===== src/rtl/benes_sel_loader_pkg.sv =====
// -----------------------------------------------------------------------------
// benes_sel_loader_pkg
// Shared types and constants for the Benes select loader.
//   DEF_SWITCH_NUM : switches per Benes stage (select-word width)
//   DEF_STAGE_NUM  : number of Benes stages
//   DEF_EPOCH_W    : width of the commit counter
//   SEL_STAGE_W    : width of a stage index
//   BenesSelBank   : one full set of per-stage select words
//   BenesLoadState : loader FSM states
// -----------------------------------------------------------------------------
package benes_sel_loader_pkg;

    localparam int DEF_SWITCH_NUM = 16;
    localparam int DEF_STAGE_NUM  = 9;
    localparam int DEF_EPOCH_W    = 8;
    localparam int SEL_STAGE_W    = $clog2(DEF_STAGE_NUM);

    typedef logic [DEF_SWITCH_NUM-1:0] BenesSelBank [0:DEF_STAGE_NUM-1];

    // LOAD: shadow banks accept beats. FULL: shadow complete, waiting for commit.
    typedef enum logic [0:0] {
        LOAD = 1'b0,
        FULL = 1'b1
    } BenesLoadState;

    // Position of a (target, stage) pair inside the written-mask.
    // Module-network stages occupy the low half, slot-network stages the high half.
    function automatic int unsigned mask_pos(input logic target, input int unsigned stage,
                                             input int unsigned stage_num);
        int unsigned pos;
        if (target) begin
            pos = stage_num + stage;
        end else begin
            pos = stage;
        end
        return pos;
    endfunction

endpackage


===== src/rtl/benes_sel_loader_if.sv =====
// -----------------------------------------------------------------------------
// benes_sel_loader_if
// Configuration stream into the Benes select loader.
//   i_cfg_valid  : beat valid
//   o_cfg_ready  : loader accepting beats
//   i_cfg_target : 0 = module network, 1 = slot network
//   i_cfg_stage  : stage index of this beat
//   i_cfg_bits   : select word, bit k = switch k (1 = cross)
//   i_cfg_last   : final beat of the configuration
//   i_commit     : request to swap shadow into active
// Modports: master drives the stream (scheduler/software), slave is the loader.
// -----------------------------------------------------------------------------
interface benes_sel_loader_if #(
    parameter int SWITCH_NUM = 16,
    parameter int STAGE_W    = 4
);

    logic                  i_cfg_valid;
    logic                  o_cfg_ready;
    logic                  i_cfg_target;
    logic [STAGE_W-1:0]    i_cfg_stage;
    logic [SWITCH_NUM-1:0] i_cfg_bits;
    logic                  i_cfg_last;
    logic                  i_commit;

    modport master (
        output i_cfg_valid,
        output i_cfg_target,
        output i_cfg_stage,
        output i_cfg_bits,
        output i_cfg_last,
        output i_commit,
        input  o_cfg_ready
    );

    modport slave (
        input  i_cfg_valid,
        input  i_cfg_target,
        input  i_cfg_stage,
        input  i_cfg_bits,
        input  i_cfg_last,
        input  i_commit,
        output o_cfg_ready
    );

endinterface


===== src/rtl/benes_sel_loader_bank.sv =====
// -----------------------------------------------------------------------------
// benes_sel_bank
// One shadow + active register pair for a single Benes network.
//   clk, rst_n : clock, asynchronous active-low reset
//   wr_en      : write wr_bits into shadow stage wr_stage
//   wr_stage   : stage index of the write (must be < STAGE_NUM when wr_en)
//   wr_bits    : select word to store
//   swap       : copy the whole shadow bank into the active bank
//   active_sel : active selects, stage 0 first
// The active bank only ever changes on swap, so the interconnect never sees a
// half-written configuration.
// -----------------------------------------------------------------------------
module benes_sel_bank #(
    parameter int SWITCH_NUM = 16,
    parameter int STAGE_NUM  = 9,
    parameter int STAGE_W    = $clog2(STAGE_NUM)
) (
    input  logic                                  clk,
    input  logic                                  rst_n,
    input  logic                                  wr_en,
    input  logic [STAGE_W-1:0]                    wr_stage,
    input  logic [SWITCH_NUM-1:0]                 wr_bits,
    input  logic                                  swap,
    output logic [0:STAGE_NUM-1][SWITCH_NUM-1:0]  active_sel
);

    logic [0:STAGE_NUM-1][SWITCH_NUM-1:0] shadow_r;
    logic [0:STAGE_NUM-1][SWITCH_NUM-1:0] active_r;

    // Shadow bank: per-stage write; stage decode compares against each index
    // so an out-of-range index can never alias onto a real stage.
    always_ff @(posedge clk or negedge rst_n) begin
        if (!rst_n) begin
            shadow_r <= '0;
        end else begin
            for (int s = 0; s < STAGE_NUM; s++) begin
                if (wr_en && (32'(wr_stage) == s)) begin
                    shadow_r[s] <= wr_bits;
                end
            end
        end
    end

    // Active bank: whole-bank atomic copy from shadow on swap.
    always_ff @(posedge clk or negedge rst_n) begin
        if (!rst_n) begin
            active_r <= '0;
        end else if (swap) begin
            active_r <= shadow_r;
        end
    end

    assign active_sel = active_r;

endmodule


===== src/rtl/benes_sel_loader.sv =====
// -----------------------------------------------------------------------------
// benes_sel_loader
// Double-buffered select loader for the module-side and slot-side Benes
// networks. Beats fill the shadow banks; once every (target, stage) pair has
// been written and a last beat arrives, the loader waits in FULL for a commit,
// which swaps both shadows into the active banks in the same cycle.
//   clk, rst_n      : clock, asynchronous active-low reset
//   cfg             : configuration stream (slave side)
//   o_module_select : active module-network selects -> IntcBenesInputs.i_module_select
//   o_slot_select   : active slot-network selects   -> IntcBenesInputs.i_slot_select
//   o_epoch         : successful commits, modulo 2^EPOCH_W
//   o_cfg_error     : sticky error (bad stage index or incomplete last)
//   i_err_clr       : clears o_cfg_error (a simultaneous error event wins)
// -----------------------------------------------------------------------------
module benes_sel_loader
    import benes_sel_loader_pkg::*;
#(
    parameter int SWITCH_NUM = DEF_SWITCH_NUM,
    parameter int STAGE_NUM  = DEF_STAGE_NUM,
    parameter int EPOCH_W    = DEF_EPOCH_W
) (
    input  logic                                  clk,
    input  logic                                  rst_n,
    benes_sel_loader_if.slave                     cfg,
    output logic [0:STAGE_NUM-1][SWITCH_NUM-1:0]  o_module_select,
    output logic [0:STAGE_NUM-1][SWITCH_NUM-1:0]  o_slot_select,
    output logic [EPOCH_W-1:0]                    o_epoch,
    output logic                                  o_cfg_error,
    input  logic                                  i_err_clr
);

    localparam int STAGE_W = $clog2(STAGE_NUM);
    localparam int MASK_W  = 2 * STAGE_NUM;

    BenesLoadState         state_r;
    BenesLoadState         state_next_s;
    logic [MASK_W-1:0]     mask_r;
    logic [MASK_W-1:0]     mask_next_s;
    logic [MASK_W-1:0]     beat_bit_s;
    logic [MASK_W-1:0]     mask_upd_s;
    logic [EPOCH_W-1:0]    epoch_r;
    logic                  err_r;
    logic                  err_next_s;
    logic                  ready_r;

    logic                  beat_s;
    logic                  stage_ok_s;
    logic                  wr_s;
    logic                  last_s;
    logic                  complete_s;
    logic                  commit_s;
    logic                  err_set_s;
    logic                  wr_module_s;
    logic                  wr_slot_s;

    // Beat decode: acceptance, stage range check and the mask bit it would set.
    always_comb begin
        beat_s     = cfg.i_cfg_valid & ready_r;
        stage_ok_s = (32'(cfg.i_cfg_stage) < STAGE_NUM);
        wr_s       = beat_s & stage_ok_s;
        last_s     = beat_s & cfg.i_cfg_last;
        beat_bit_s = '0;
        for (int s = 0; s < STAGE_NUM; s++) begin
            if (wr_s && (32'(cfg.i_cfg_stage) == s)) begin
                beat_bit_s[mask_pos(cfg.i_cfg_target, s, STAGE_NUM)] = 1'b1;
            end else begin
                beat_bit_s = beat_bit_s;
            end
        end
        // Completeness includes the current beat so a last on the final
        // missing stage still counts as complete.
        mask_upd_s  = mask_r | beat_bit_s;
        complete_s  = &mask_upd_s;
        commit_s    = (state_r == FULL) & cfg.i_commit;
        wr_module_s = wr_s & ~cfg.i_cfg_target;
        wr_slot_s   = wr_s & cfg.i_cfg_target;
    end

    // Next-state decode: LOAD -> FULL on a complete last, FULL -> LOAD on commit.
    // A commit in LOAD is simply not looked at.
    always_comb begin
        state_next_s = state_r;
        case (state_r)
            LOAD: begin
                if (last_s && complete_s) begin
                    state_next_s = FULL;
                end else begin
                    state_next_s = LOAD;
                end
            end
            FULL: begin
                if (commit_s) begin
                    state_next_s = LOAD;
                end else begin
                    state_next_s = FULL;
                end
            end
            default: begin
                state_next_s = LOAD;
            end
        endcase
    end

    // Mask and error next values.
    always_comb begin
        mask_next_s = mask_upd_s;
        if (commit_s) begin
            mask_next_s = '0;
        end else if (last_s && !complete_s) begin
            // Incomplete configuration is discarded; shadow contents are stale.
            mask_next_s = '0;
        end else begin
            mask_next_s = mask_upd_s;
        end

        err_set_s  = (beat_s & ~stage_ok_s) | (last_s & ~complete_s);
        err_next_s = err_r;
        if (err_set_s) begin
            err_next_s = 1'b1;
        end else if (i_err_clr) begin
            err_next_s = 1'b0;
        end else begin
            err_next_s = err_r;
        end
    end

    // Control registers. Ready is the registered decode of the next state, so
    // it is 0 during reset and rises at the first edge afterwards.
    always_ff @(posedge clk or negedge rst_n) begin
        if (!rst_n) begin
            state_r <= LOAD;
            mask_r  <= '0;
            ready_r <= 1'b0;
            epoch_r <= '0;
            err_r   <= 1'b0;
        end else begin
            state_r <= state_next_s;
            mask_r  <= mask_next_s;
            ready_r <= (state_next_s == LOAD);
            epoch_r <= epoch_r + EPOCH_W'(commit_s);
            err_r   <= err_next_s;
        end
    end

    benes_sel_bank #(
        .SWITCH_NUM (SWITCH_NUM),
        .STAGE_NUM  (STAGE_NUM),
        .STAGE_W    (STAGE_W)
    ) u_module_bank (
        .clk        (clk),
        .rst_n      (rst_n),
        .wr_en      (wr_module_s),
        .wr_stage   (cfg.i_cfg_stage),
        .wr_bits    (cfg.i_cfg_bits),
        .swap       (commit_s),
        .active_sel (o_module_select)
    );

    benes_sel_bank #(
        .SWITCH_NUM (SWITCH_NUM),
        .STAGE_NUM  (STAGE_NUM),
        .STAGE_W    (STAGE_W)
    ) u_slot_bank (
        .clk        (clk),
        .rst_n      (rst_n),
        .wr_en      (wr_slot_s),
        .wr_stage   (cfg.i_cfg_stage),
        .wr_bits    (cfg.i_cfg_bits),
        .swap       (commit_s),
        .active_sel (o_slot_select)
    );

    assign cfg.o_cfg_ready = ready_r;
    assign o_epoch         = epoch_r;
    assign o_cfg_error     = err_r;

endmodule


===== src/flat_wrapper.sv =====
// flat-port wrapper written by rule: the top's interface ports become plain ports
module benes_sel_loader_flat import benes_sel_loader_pkg::*;
#(
    parameter int SWITCH_NUM = DEF_SWITCH_NUM,
    parameter int STAGE_NUM  = DEF_STAGE_NUM,
    parameter int EPOCH_W    = DEF_EPOCH_W
)
  (clk, rst_n, o_module_select, o_slot_select, o_epoch, o_cfg_error, i_err_clr, cfg_i_cfg_valid, cfg_i_cfg_target, cfg_i_cfg_stage, cfg_i_cfg_bits, cfg_i_cfg_last, cfg_i_commit, cfg_o_cfg_ready);
  benes_sel_loader_if #(.SWITCH_NUM(SWITCH_NUM), .STAGE_W(4)) cfg_i ();
  input  logic clk;
  input  logic rst_n;
  output logic [0:STAGE_NUM-1][SWITCH_NUM-1:0] o_module_select;
  output logic [0:STAGE_NUM-1][SWITCH_NUM-1:0] o_slot_select;
  output logic [EPOCH_W-1:0] o_epoch;
  output logic o_cfg_error;
  input  logic i_err_clr;
  input wire logic [$bits(cfg_i.i_cfg_valid)-1:0] cfg_i_cfg_valid;
  input wire logic [$bits(cfg_i.i_cfg_target)-1:0] cfg_i_cfg_target;
  input wire logic [$bits(cfg_i.i_cfg_stage)-1:0] cfg_i_cfg_stage;
  input wire logic [$bits(cfg_i.i_cfg_bits)-1:0] cfg_i_cfg_bits;
  input wire logic [$bits(cfg_i.i_cfg_last)-1:0] cfg_i_cfg_last;
  input wire logic [$bits(cfg_i.i_commit)-1:0] cfg_i_commit;
  output wire logic [$bits(cfg_i.o_cfg_ready)-1:0] cfg_o_cfg_ready;
  assign cfg_i.i_cfg_valid = cfg_i_cfg_valid;
  assign cfg_i.i_cfg_target = cfg_i_cfg_target;
  assign cfg_i.i_cfg_stage = cfg_i_cfg_stage;
  assign cfg_i.i_cfg_bits = cfg_i_cfg_bits;
  assign cfg_i.i_cfg_last = cfg_i_cfg_last;
  assign cfg_i.i_commit = cfg_i_commit;
  assign cfg_o_cfg_ready = cfg_i.o_cfg_ready;
  benes_sel_loader #(.SWITCH_NUM(SWITCH_NUM), .STAGE_NUM(STAGE_NUM), .EPOCH_W(EPOCH_W)) u_core (.clk(clk), .rst_n(rst_n), .cfg(cfg_i), .o_module_select(o_module_select), .o_slot_select(o_slot_select), .o_epoch(o_epoch), .o_cfg_error(o_cfg_error), .i_err_clr(i_err_clr));
endmodule

===== config.mk =====
export PLATFORM = ihp-sg13g2
export DESIGN_NAME = benes_sel_loader_flat
export DESIGN_NICKNAME = d
export VERILOG_FILES = /design/src/rtl/benes_sel_loader_pkg.sv /design/src/rtl/benes_sel_loader_if.sv /design/src/rtl/benes_sel_loader_bank.sv /design/src/rtl/benes_sel_loader.sv /design/src/flat_wrapper.sv
export SDC_FILE = /design/constraint.sdc
export NUM_CORES = 1
export LEC_CHECK = 0
export BUFFER_PORTS_ARGS = -buffer_cell sg13g2_buf_2
export CORE_UTILIZATION = 30
export DETAILED_ROUTE_END_ITERATION = 12
export PLACE_DENSITY = 0.54
export SETUP_SLACK_MARGIN = 0.02
export SYNTH_ARGS = -nofsm -noshare
export SYNTH_HDL_FRONTEND = slang
export SYNTH_HIERARCHICAL = 1
export SYNTH_SLANG_ARGS = --single-unit

===== constraint.sdc =====
create_clock -name clk -period 1.53 [get_ports clk]
set_input_delay 0.153 -clock clk [delete_from_list [all_inputs] [get_ports clk]]
set_output_delay 0.153 -clock clk [all_outputs]
set_load 0.05 [all_outputs]

==> reports/qor.csv, run 1 <==
stage,metric,value,unit
sta,Final WS setup,-0.01585,ns
setup_path,"Largest delay share family, worst path",simple AND/OR/NAND/NOR gates,
detailed_routing,routed vias,13490,
logic_synthesis,Synth top area share,68.43,%
detailed_routing,drt pass-1 iters,4,
detailed_routing,1st-iter DRT viols,577,
global_route,first-pass GRT wire length,131100,µm
clock_network,"Clk pin slew, worst setup/hold paths",0.03,ns
sta,Final Max Tran Viols,0,
die,IO Count,325,
die,total die area,0.1722,mm²
sta,RSZ-0062 raised after global routing,true,
logic_synthesis,Yosys warning count,6,
global_route,largest net degree at the start of global routing,17,
hold_path,WHS Path Cells,4,
logic_synthesis,synthesized area,0.04331,mm²
logic_synthesis,largest family of logic cells by synthesized area,multiplexers,
hold_path,worst hold path class,in2reg,
sta,fin crit period,1.546,ns
setup_path,Worst EP arrival,1.79,ns
setup_path,required time worst endpoint,1.77,ns
setup_path,R2R Path Start,u_core/cfg.o_cfg_ready$_DFF_PN0_,
power_and_ir_drop,worst vdd ir,0.008777,V
die,Die Y,415.0,µm
detailed_routing,final wirelength,92300,µm
sta,Setup Viol. Count Final,1,
logic_synthesis,simple-gate share of the synthesized area,2.057,%
global_route,initial antenna violation count,0,
setup_path,Critical Path Start Type,input pin,
logic_synthesis,Syn Area/Cell,29.89,µm²
finish,Nets,2137,
run_status,violations in the final reports,"max-fanout violations, negative setup slack",
setup_path,Buf/Inv on CP,4,
die,Tap Count,0,
sta,Fin. Hold Viols,0,
setup_path,critical-path maximum fanout,6,
sta,setup_tns,-0.01585,ns
sta,Slew headroom,85.35,%
setup_path,CP endpoint kind,flop,
logic_synthesis,#FFs+latches synth,605,
power_and_ir_drop,power per standard cell area,726.0,mW/mm²
setup_path,Levels on crit path,10,
finish,# diodes,0,
finish,Final Util,37.11,%
clock_network,CTS Root Cell,buf_16,
die,Placement Rows,100,
die,Starting Density,30.18,%
logic_synthesis,xor and xnor area share after synthesis,0.2681,%
setup_path,R2R cell count,9,
clock_network,CTS tree,done,
die,Die Wd,415.0,µm
logic_synthesis,library cells used by synthesis,33,
sta,max-fanout violation count,1,
clock_network,CTS Buf Count,93,
sta,Setup Skew,0.07061,ns
sta,Worst-Margin Slew,0.3674,ns
finish,Layout area overhead,22.95,%
power_and_ir_drop,Leak,6090,nW
clock_network,# H-tree levels,4,
power_and_ir_drop,total power draw,38.67,mW
setup_path,"Critical Path, Cell by Cell",buf_2 > dlygate4sd3_1 > and2_2 > a22oi_1 > nor4_2 > nand4_1 > or4_1 > buf_8 > buf_1 > a221oi_1,
hold_path,hold wc startpoint,cfg_i_cfg_valid,
clock_network,Clock Sinks,605,
logic_synthesis,Compound-Gate Fraction of Synth Area,1.315,%
logic_synthesis,Synth area leaders,"dfrbpq_1 (68%), mux2_1 (23%), mux2_2 (1.5%)",
detailed_routing,drt drc,0,
run,Max Cap Viol,0,
finish,"most common cell after layout, fill and taps aside",dfrbpq_1,
logic_synthesis,post-synthesis sequential area ratio,68.43,%
detailed_routing,vias per inst,6.384,
logic_synthesis,Gate Count Post-Synth,1449,
setup_path,CP startpoint,cfg_i_cfg_valid,
finish,ratio of cells with drive above 1 in the final layout,27.78,%
setup_path,Reg2Reg Setup Slack,0.01,ns
logic_synthesis,cell taking the most area after synthesis,dfrbpq_1,
setup_path,CP peak stage delay,0.37,ns
clock_network,clk buf depth,3,
setup_path,CP max stage cell,dlygate4sd3_1,
place,hpwl dp,70740,µm
place,PortBufs,324,
clock_network,worst skew pair latency,0.39,ns
run_status,status,"finished, violations left",
global_route,grt total ovfl,0,
detailed_routing,DRT antenna net count,0,
hold_path,hold-critical path endpoint,u_core/mask_r[17]$_DFF_PN0_,
setup_path,RR Endpoint,u_core/u_slot_bank/shadow_r[46]$_DFFE_PN0P_,
finish,"commonest non-fill, non-tap cells in the layout","dfrbpq_1 (603), mux2_1 (547), buf_2 (365)",
logic_synthesis,mux cell area share after synthesis,24.39,%
setup_path,critical path class,in2reg,
sta,period utilisation layout,101.0,%
global_route,gr usage total,6.830,%
place,Final Wtd Congestion,0.5146,
sta,Max Clock Freq,646.9,MHz
die,floorplan core area,0.1435,mm²
logic_synthesis,Post-Syn Nets,1476,
global_route,vias in the first global route,15060,
detailed_routing,Wirelength per Cell,43.68,µm
[cell usage after synthesis]
cell,number
a21o_1,5
and4_1,2
buf_8,22
buf_1,55
nor2_1,11
and2_1,10
nand2b_1,5
a22oi_1,3
buf_4,8
or4_1,1
nor4_2,3
a221oi_1,17
and3_1,3
o21ai_1,4
dfrbpq_1,605
nor2b_2,3
nand2b_2,2
nand4_1,7
nor4_1,2
nand3_1,5
nand3b_1,5
a21oi_1,21
nor2b_1,6
xor2_1,3
nand2_1,13
mux2_1,547
buf_2,21
inv_1,7
buf_16,6
mux2_2,32
nor3_1,8
nor3_2,2
xnor2_1,5
[stage by stage]
stage / hold WS (ns) / worst slack [ns] / std cells / area, µm²
floorplan: 0.2385 / 0.09665 / 1449 / 43320
global placement: 0.2694 / -0.1864 / 1974 / 48220
detailed placement: 0.2745 / -0.2092 / 1976 / 48240
CTS: 0.0002251 / 0.02028 / 2084 / 52780
global route: 0.02716 / -0.05848 / 2113 / 53250
finish: 0.1914 / -0.01585 / 2113 / 53250
[registers in the layout, summed over array words and instances (netlist names), 8 cells and up]
| register | flops |
|---|---|
| u_core/u_module_bank/active_sel | 144 |
| u_core/mask_r | 18 |
| u_core/u_slot_bank/shadow_r | 144 |
| u_core/o_epoch | 8 |
| u_core/u_slot_bank/active_sel | 144 |
| u_core/u_module_bank/shadow_r | 144 |
[timing repair]
action / in CTS / in global routing
setup buffers: 7 / 7
setup endpoints to repair: 166 / 71
endpoints found under the hold margin: 3 / 46
pin swaps: 4 / 17
hold buffers: 3 / 23
resized for setup: 7 / 11
[report_power, final]
| part | switching, mW | internal [mW] |
|---|---|---|
| sequential | 0.540 | 22.9 |
| clock | 4.71 | 9.25 |
| combinational | 0.562 | 0.707 |
[worst reg2reg max path: stages (launching register included)]
cell and delay (ns):
dfrbpq_2 0.20, and3_2 0.19, buf_1 0.09, nor2b_2 0.17, nand3b_1 0.18, buf_1 0.14, nor2_1 0.11, buf_8 0.12
buf_8 0.09, mux2_1 0.16
[worst max path at each step]
stage	slack [ns]	to
5_1_grt	-0.06	u_core/mask_r[13]$_DFF_PN0_
6_report	-0.02	u_core/mask_r[7]$_DFF_PN0_
3_3_place_gp	-0.19	u_core/u_slot_bank/shadow_r[79]$_DFFE_PN0P_
2_1_floorplan	0.1	u_core/mask_r[12]$_DFF_PN0_
4_1_cts	0.02	u_core/u_module_bank/shadow_r[33]$_DFFE_PN0P_
3_5_place_dp	-0.21	u_core/u_slot_bank/shadow_r[67]$_DFFE_PN0P_
[cell families (layout without fill, tap and decap cells)]
family	count (synthesis)	count (layout)
AND/OR/NAND/NOR	88	88
buffers and inverters	119	783
flip-flops	605	605
multiplexers	579	579
AO/OA/AOI/OAI	50	50
XOR/XNOR	8	8
[metal layers]
layer	vias to the layer above	part of all wire [%]	wire length, µm	global-route usage (%)
Metal4	3	0.74	683	0.02902
Metal1	6988	-	-	-
Metal5	-	0.0076	7	0
Metal3	89	44	40790	11.10
Metal2	6409	55	50810	16.67
[final cells by class]
class	instances	area, µm²
Clock buffer	98	4424
Fill cell	8464	90260
Inverter	7	39.92
Multi-Input combinational cell	725	12190
Sequential cell	605	29640
Timing Repair Buffer	678	6964
Power figures use the tool's default switching activity.
==> run 2: changes to the inputs <==
--- a/config.mk
+++ b/config.mk
@@ -9,6 +9,7 @@
 export CORE_UTILIZATION = 30
 export DETAILED_ROUTE_END_ITERATION = 12
 export PLACE_DENSITY = 0.54
+export RECOVER_POWER = 100
 export SETUP_SLACK_MARGIN = 0.02
 export SYNTH_ARGS = -nofsm -noshare
 export SYNTH_HDL_FRONTEND = slang
==> run 2 against run 1 <==
Largest power group unchanged. Critical path type is now reg2reg. Register-to-register slack worse by 0.12 ns. Cell area down 1.1%. Combinational power about the same. Clock power about the same. Cell count unchanged. Global-route usage unchanged. The flow still finishes with violations (max-fanout violations, negative setup slack). Largest cell class unchanged. Via count up 0.47%. Clock-buffer cell count unchanged.
==> reports/qor.csv, run 2 (same netlist as run 1, synthesis figures left out) <==
stage,metric,value,unit
detailed_routing,1st-iter DRT viols,554,
power_and_ir_drop,total power draw,38.64,mW
clock_network,"Clk pin slew, worst setup/hold paths",0.03,ns
global_route,gr usage total,6.830,%
sta,Setup Skew,0.06951,ns
die,IO Count,325,
power_and_ir_drop,worst vdd ir,0.008779,V
sta,period utilisation layout,107.0,%
die,Tap Count,0,
run,Max Cap Viol,0,
sta,Final WS setup,-0.1067,ns
sta,Max Clock Freq,611.0,MHz
global_route,largest net degree at the start of global routing,17,
run_status,violations in the final reports,"max-fanout violations, negative setup slack",
sta,fin crit period,1.637,ns
clock_network,worst skew pair latency,0.39,ns
detailed_routing,DRT Metal2 WL,50420,µm
clock_network,CTS Buf Count,93,
setup_path,critical-path maximum fanout,8,
clock_network,# H-tree levels,4,
place,PortBufs,324,
detailed_routing,Wirelength per Cell,43.64,µm
finish,Layout area overhead,21.65,%
detailed_routing,vias per inst,6.414,
power_and_ir_drop,Leak,6097,nW
clock_network,Clock Sinks,605,
detailed_routing,final wirelength,92220,µm
finish,fin area,0.05269,mm²
sta,Setup Viol. Count Final,39,
global_route,initial antenna violation count,0,
global_route,first-pass GRT wire length,131100,µm
setup_path,required time worst endpoint,1.79,ns
detailed_routing,drt pass-1 iters,4,
setup_path,Critical Path Start Type,flop,
finish,# diodes,0,
global_route,grt total ovfl,0,
sta,Fin Hold WS,0.1928,ns
detailed_routing,routed vias,13550,
sta,Slew headroom,84.24,%
finish,"most common cell after layout, fill and taps aside",dfrbpq_1,
die,floorplan core area,0.1435,mm²
run_status,status,"finished, violations left",
finish,"commonest non-fill, non-tap cells in the layout","dfrbpq_1 (603), mux2_1 (547), buf_1 (391)",
clock_network,CTS tree,done,
finish,ratio of cells with drive above 1 in the final layout,19.59,%
die,total die area,0.1722,mm²
power_and_ir_drop,power per standard cell area,733.4,mW/mm²
place,dpl cell area,0.04824,mm²
place,hpwl dp,70740,µm
finish,Nets,2137,
die,Die Wd,415.0,µm
die,Starting Density,30.18,%
die,Placement Rows,100,
place,Final Wtd Congestion,0.5146,
die,Die Y,415.0,µm
setup_path,Worst EP arrival,1.90,ns
clock_network,CTS Root Cell,buf_16,
sta,RSZ-0062 raised after global routing,true,
sta,Final Max Tran Viols,0,
hold_path,worst hold path class,in2reg,
clock_network,clk buf depth,3,
setup_path,CP endpoint kind,flop,
sta,max-fanout violation count,1,
detailed_routing,Metal3 wire length,40840,µm
detailed_routing,drt drc,0,
detailed_routing,DRT antenna net count,0,
setup_path,critical path class,reg2reg,
detailed_routing,DR WL Metal4,935,µm
finish,Layout fillers,8535,
sta,Fin. Hold Viols,0,
sta,Worst-Margin Slew,0.3951,ns
global_route,vias in the first global route,15060,
[run 2: cell types whose count changed in the layout (fill, tap and decap cells not counted)]
cell     change
buf_1      +172
buf_2      -152
buf_8       -12
buf_4        -7
buf_16       -1
nor2b_1      +1
nor2b_2      -1
[run 2: layer usage]
layer   part of all wire [%]  track usage [%]  vias to the layer above
Metal5                 0.024                0                        -
Metal4                   1.0          0.02902                        7
Metal3                    44            11.10                      109
Metal2                    55            16.67                     6441
Metal1                     -                -                     6996
[run 2: repair_timing]
action / CTS / global route
endpoints found under the hold margin: 3 / 46
endpoints found under the setup margin: 166 / 71
hold buffers: 3 / 23
pin swaps: 4 / 17
gates resized for setup: 7 / 11
setup buffers: 7 / 7
[run 2: area by class of cell]
type / instances / area (µm²) / area share (%)
inverters: 7 / 39.92 / 0.07576
repair buffers: 678 / 6403 / 12.15
flip-flops and latches: 605 / 29640 / 56.26
multi-input cells: 725 / 12180 / 23.12
clock buffers: 98 / 4424 / 8.395
[run 2: final timing paths]
kind | endpoint | cells after the start | slack (ns) | startpoint
max | u_core/u_slot_bank/shadow_r[123]$_DFFE_PN0P_ | 8 | -0.11 | u_core/cfg.o_cfg_ready$_DFF_PN0_
min reg2reg | u_core/u_slot_bank/active_sel[55]$_DFFE_PN0P_ | 1 | 0.28 | u_core/u_slot_bank/shadow_r[55]$_DFFE_PN0P_
max reg2reg | u_core/u_slot_bank/shadow_r[123]$_DFFE_PN0P_ | 8 | -0.11 | u_core/cfg.o_cfg_ready$_DFF_PN0_
max in group asynchronous | u_core/u_slot_bank/active_sel[35]$_DFFE_PN0P_ | 6 | 0.02 | rst_n
min | u_core/mask_r[17]$_DFF_PN0_ | 4 | 0.19 | cfg_i_cfg_valid
min in group asynchronous | u_core/u_slot_bank/active_sel[77]$_DFFE_PN0P_ | 4 | 0.96 | rst_n
[run 2: worst max-delay path, stage by stage, from the launching register on]
cell and delay, ns:
dfrbpq_2 0.20, and3_2 0.19, buf_1 0.09, nor2b_1 0.24, nand2b_2 0.13, nor3_1 0.12, buf_1 0.27, buf_8 0.17
mux2_1 0.17
[run 2: stage by stage]
step | cells | util [%] | worst slack, ns | TNS (ns)
final | 2113 | 36.71 | -0.1067 | -2.036
after global routing | 2113 | 36.71 | -0.06533 | -0.6817
after CTS | 2084 | 36.78 | 0.02028 | 0
after detailed placement | 1976 | 33.61 | -0.2092 | -25.60
after global placement | 1974 | 33.60 | -0.1864 | -22.52
after floorplan | 1449 | - | 0.09665 | 0
[run 2: report_power, final]
group / switching [mW] / internal (mW)
combinational: 0.557 / 0.684
clock: 4.71 / 9.25
sequential: 0.541 / 22.9
total: 5.81 / 32.8
==> run 3: changes to the inputs <==
--- a/config.mk
+++ b/config.mk
@@ -5,10 +5,10 @@
 export SDC_FILE = /design/constraint.sdc
 export NUM_CORES = 1
 export LEC_CHECK = 0
-export BUFFER_PORTS_ARGS = -buffer_cell sg13g2_buf_2
 export CORE_UTILIZATION = 30
 export DETAILED_ROUTE_END_ITERATION = 12
-export PLACE_DENSITY = 0.54
+export DONT_BUFFER_PORTS = 1
+export PLACE_DENSITY = 0.51
 export RECOVER_POWER = 100
 export SETUP_SLACK_MARGIN = 0.02
 export SYNTH_ARGS = -nofsm -noshare
==> run 3 against run 2 <==
The run ends with negative hold slack, max-fanout violations unresolved. Sequential share of layout area is 3.5 points higher. Die area stayed put. First-iteration DRC count is 13% lower. Critical path depth stayed put. Critical endpoint is now u_core/mask_r[0]$_DFF_PN0_. Critical path type unchanged. Largest power group unchanged. Register-to-register slack better by 0.13 ns. Cell area is 5.8% lower. Fmax is 8.6% higher. Non-clock buffer count is 407 lower.
==> reports/qor.csv, run 3 (same netlist as run 1, synthesis figures left out) <==
stage,metric,value,unit
detailed_routing,drt drc,0,
sta,Final WS setup,0.02349,ns
detailed_routing,routed vias,12280,
die,Placement Rows,100,
finish,Nets,1730,
finish,Layout fillers,8477,
place,hpwl dp,62380,µm
detailed_routing,drt pass-1 iters,4,
die,Die Wd,415.0,µm
setup_path,critical path class,reg2reg,
clock_network,CTS Buf Count,93,
place,Final Wtd Congestion,0.4990,
clock_network,# H-tree levels,4,
run,Max Cap Viol,0,
die,Starting Density,30.18,%
clock_network,worst skew pair latency,0.35,ns
setup_path,Buf/Inv on CP,2,
global_route,largest net degree at the start of global routing,268,
sta,Setup Skew,0.01837,ns
global_route,initial antenna violation count,7,
global_route,vias in the first global route,13310,
power_and_ir_drop,power per standard cell area,773.6,mW/mm²
setup_path,"Critical Path, Cell by Cell",buf_8 > and4_1 > a21oi_1 > o21ai_1 > nand2_1 > or4_1 > buf_4 > a221oi_1,
sta,Max Clock Freq,663.8,MHz
detailed_routing,1st-iter DRT viols,480,
finish,"commonest non-fill, non-tap cells in the layout","dfrbpq_1 (604), mux2_1 (547), buf_1 (148)",
setup_path,R2R cell count,8,
sta,Slew headroom,68.31,%
power_and_ir_drop,Leak,6292,nW
setup_path,Worst EP arrival,1.70,ns
sta,Setup Viol. Count Final,0,
setup_path,CP peak stage delay,0.28,ns
setup_path,required time worst endpoint,1.72,ns
detailed_routing,DRT antenna net count,0,
run_status,violations in the final reports,"negative hold slack, max-fanout violations",
setup_path,Levels on crit path,8,
place,dpl cell area,0.04414,mm²
clock_network,"Clk pin slew, worst setup/hold paths",0.02,ns
die,IO Count,325,
place,dpl ws,-0.5243,ns
setup_path,"Largest delay share family, worst path",simple AND/OR/NAND/NOR gates,
hold_path,worst hold path class,in2async,
sta,Fin. Hold Viols,29,
setup_path,CP max stage cell,or4_1,
detailed_routing,vias per inst,7.175,
clock_network,Clock Sinks,605,
clock_network,clk buf depth,3,
die,total die area,0.1722,mm²
sta,max-fanout violation count,7,
setup_path,critical-path maximum fanout,8,
finish,ratio of cells with drive above 1 in the final layout,14.19,%
clock_network,CTS Root Cell,buf_16,
global_route,gr usage total,6.676,%
die,Tap Count,0,
global_route,grt total ovfl,0,
detailed_routing,Wirelength per Cell,54.33,µm
place,PortBufs,0,
run_status,status,"finished, violations left",
sta,fin crit period,1.507,ns
finish,fin area,0.04964,mm²
die,Die Y,415.0,µm
setup_path,CP endpoint kind,flop,
global_route,first-pass GRT wire length,124900,µm
sta,RSZ-0062 raised after global routing,true,
die,floorplan core area,0.1435,mm²
power_and_ir_drop,worst vdd ir,0.01930,V
sta,Fin Hold WS,-0.04141,ns
sta,period utilisation layout,98.46,%
finish,Layout area overhead,14.60,%
clock_network,CTS tree,done,
finish,"most common cell after layout, fill and taps aside",dfrbpq_1,
detailed_routing,final wirelength,93010,µm
sta,Worst-Margin Slew,0.7946,ns
setup_path,Critical Path Start Type,flop,
sta,Final Max Tran Viols,0,
## run 3: cell count changes in the layout (fill, tap and decap cells not counted), sizes merged
cell         before  now
dlygate4sd3      26   31
antennanp         0    6
buf             750  338
## run 3: layer usage
metal	global-route usage (%)	vias up	wire length, µm
Metal5	0	-	28
Metal1	-	6194	-
Metal4	0	4	1340
Metal2	15.64	5986	48650
Metal3	11.40	100	42980
## run 3: cell type report
type	count	area, µm²	area share (%)
flip-flops and latches	605	29640	59.71
multi-input cells	725	12170	24.53
clock buffers	98	4424	8.911
repair buffers	271	3329	6.707
inverters	7	38.10	0.07676
diodes	6	32.66	0.06579
## run 3: worst reg2reg max path: stages, from the launching register on
cell,delay [ns]
dfrbpq_2,0.21
buf_8,0.08
and4_1,0.15
a21oi_1,0.09
o21ai_1,0.18
nand2_1,0.10
or4_1,0.28
buf_4,0.13
a221oi_1,0.15
## run 3: worst paths after layout
check / from / endpoint / slack [ns]
worst max-delay path: u_core/cfg.o_cfg_ready$_DFF_PN0_ / u_core/mask_r[0]$_DFF_PN0_ / 0.02
worst min-delay path: rst_n / u_core/u_module_bank/active_sel[11]$_DFFE_PN0P_ / -0.04
worst max register to register: u_core/cfg.o_cfg_ready$_DFF_PN0_ / u_core/mask_r[0]$_DFF_PN0_ / 0.02
worst min register to register: u_core/mask_r[4]$_DFF_PN0_ / u_core/mask_r[4]$_DFF_PN0_ / 0.29
max in group asynchronous: rst_n / u_core/u_slot_bank/shadow_r[132]$_DFFE_PN0P_ / 0.13
min in group clk: cfg_i_cfg_stage[2] / u_core/u_module_bank/shadow_r[143]$_DFFE_PN0P_ / 0.09
## run 3: power breakdown
part	switching, mW	internal (mW)	total (mW)
Combinational	0.446	0.655	1.10
Sequential	0.425	22.9	23.3
Clock	4.73	9.25	14.0
## run 3: what timing repair did
| action | 4_1_cts | 5_1_grt |
|---|---|---|
| hold buffers | 24 | 9 |
| endpoints found under the hold margin | 313 | 109 |
| pin swaps | 3 | 10 |
| resized for setup | 16 | 23 |
| endpoints found under the setup margin | 199 | 444 |
| setup buffers | 9 | 7 |
## run 3: stage by stage
step	power (mW)	TNS, ns	instances	hold WS [ns]	utilization [%]
6_report	38.40	0	1712	-0.04141	34.59
5_1_grt	39.37	-1.662	1712	0.005912	34.59
4_1_cts	38.51	0	1666	-0.1557	34.19
3_5_place_dp	24.35	-31.05	1535	0.2648	30.76
3_3_place_gp	24.32	-29.68	1535	0.2644	30.76
2_1_floorplan	24.01	0	1449	0.2385	-
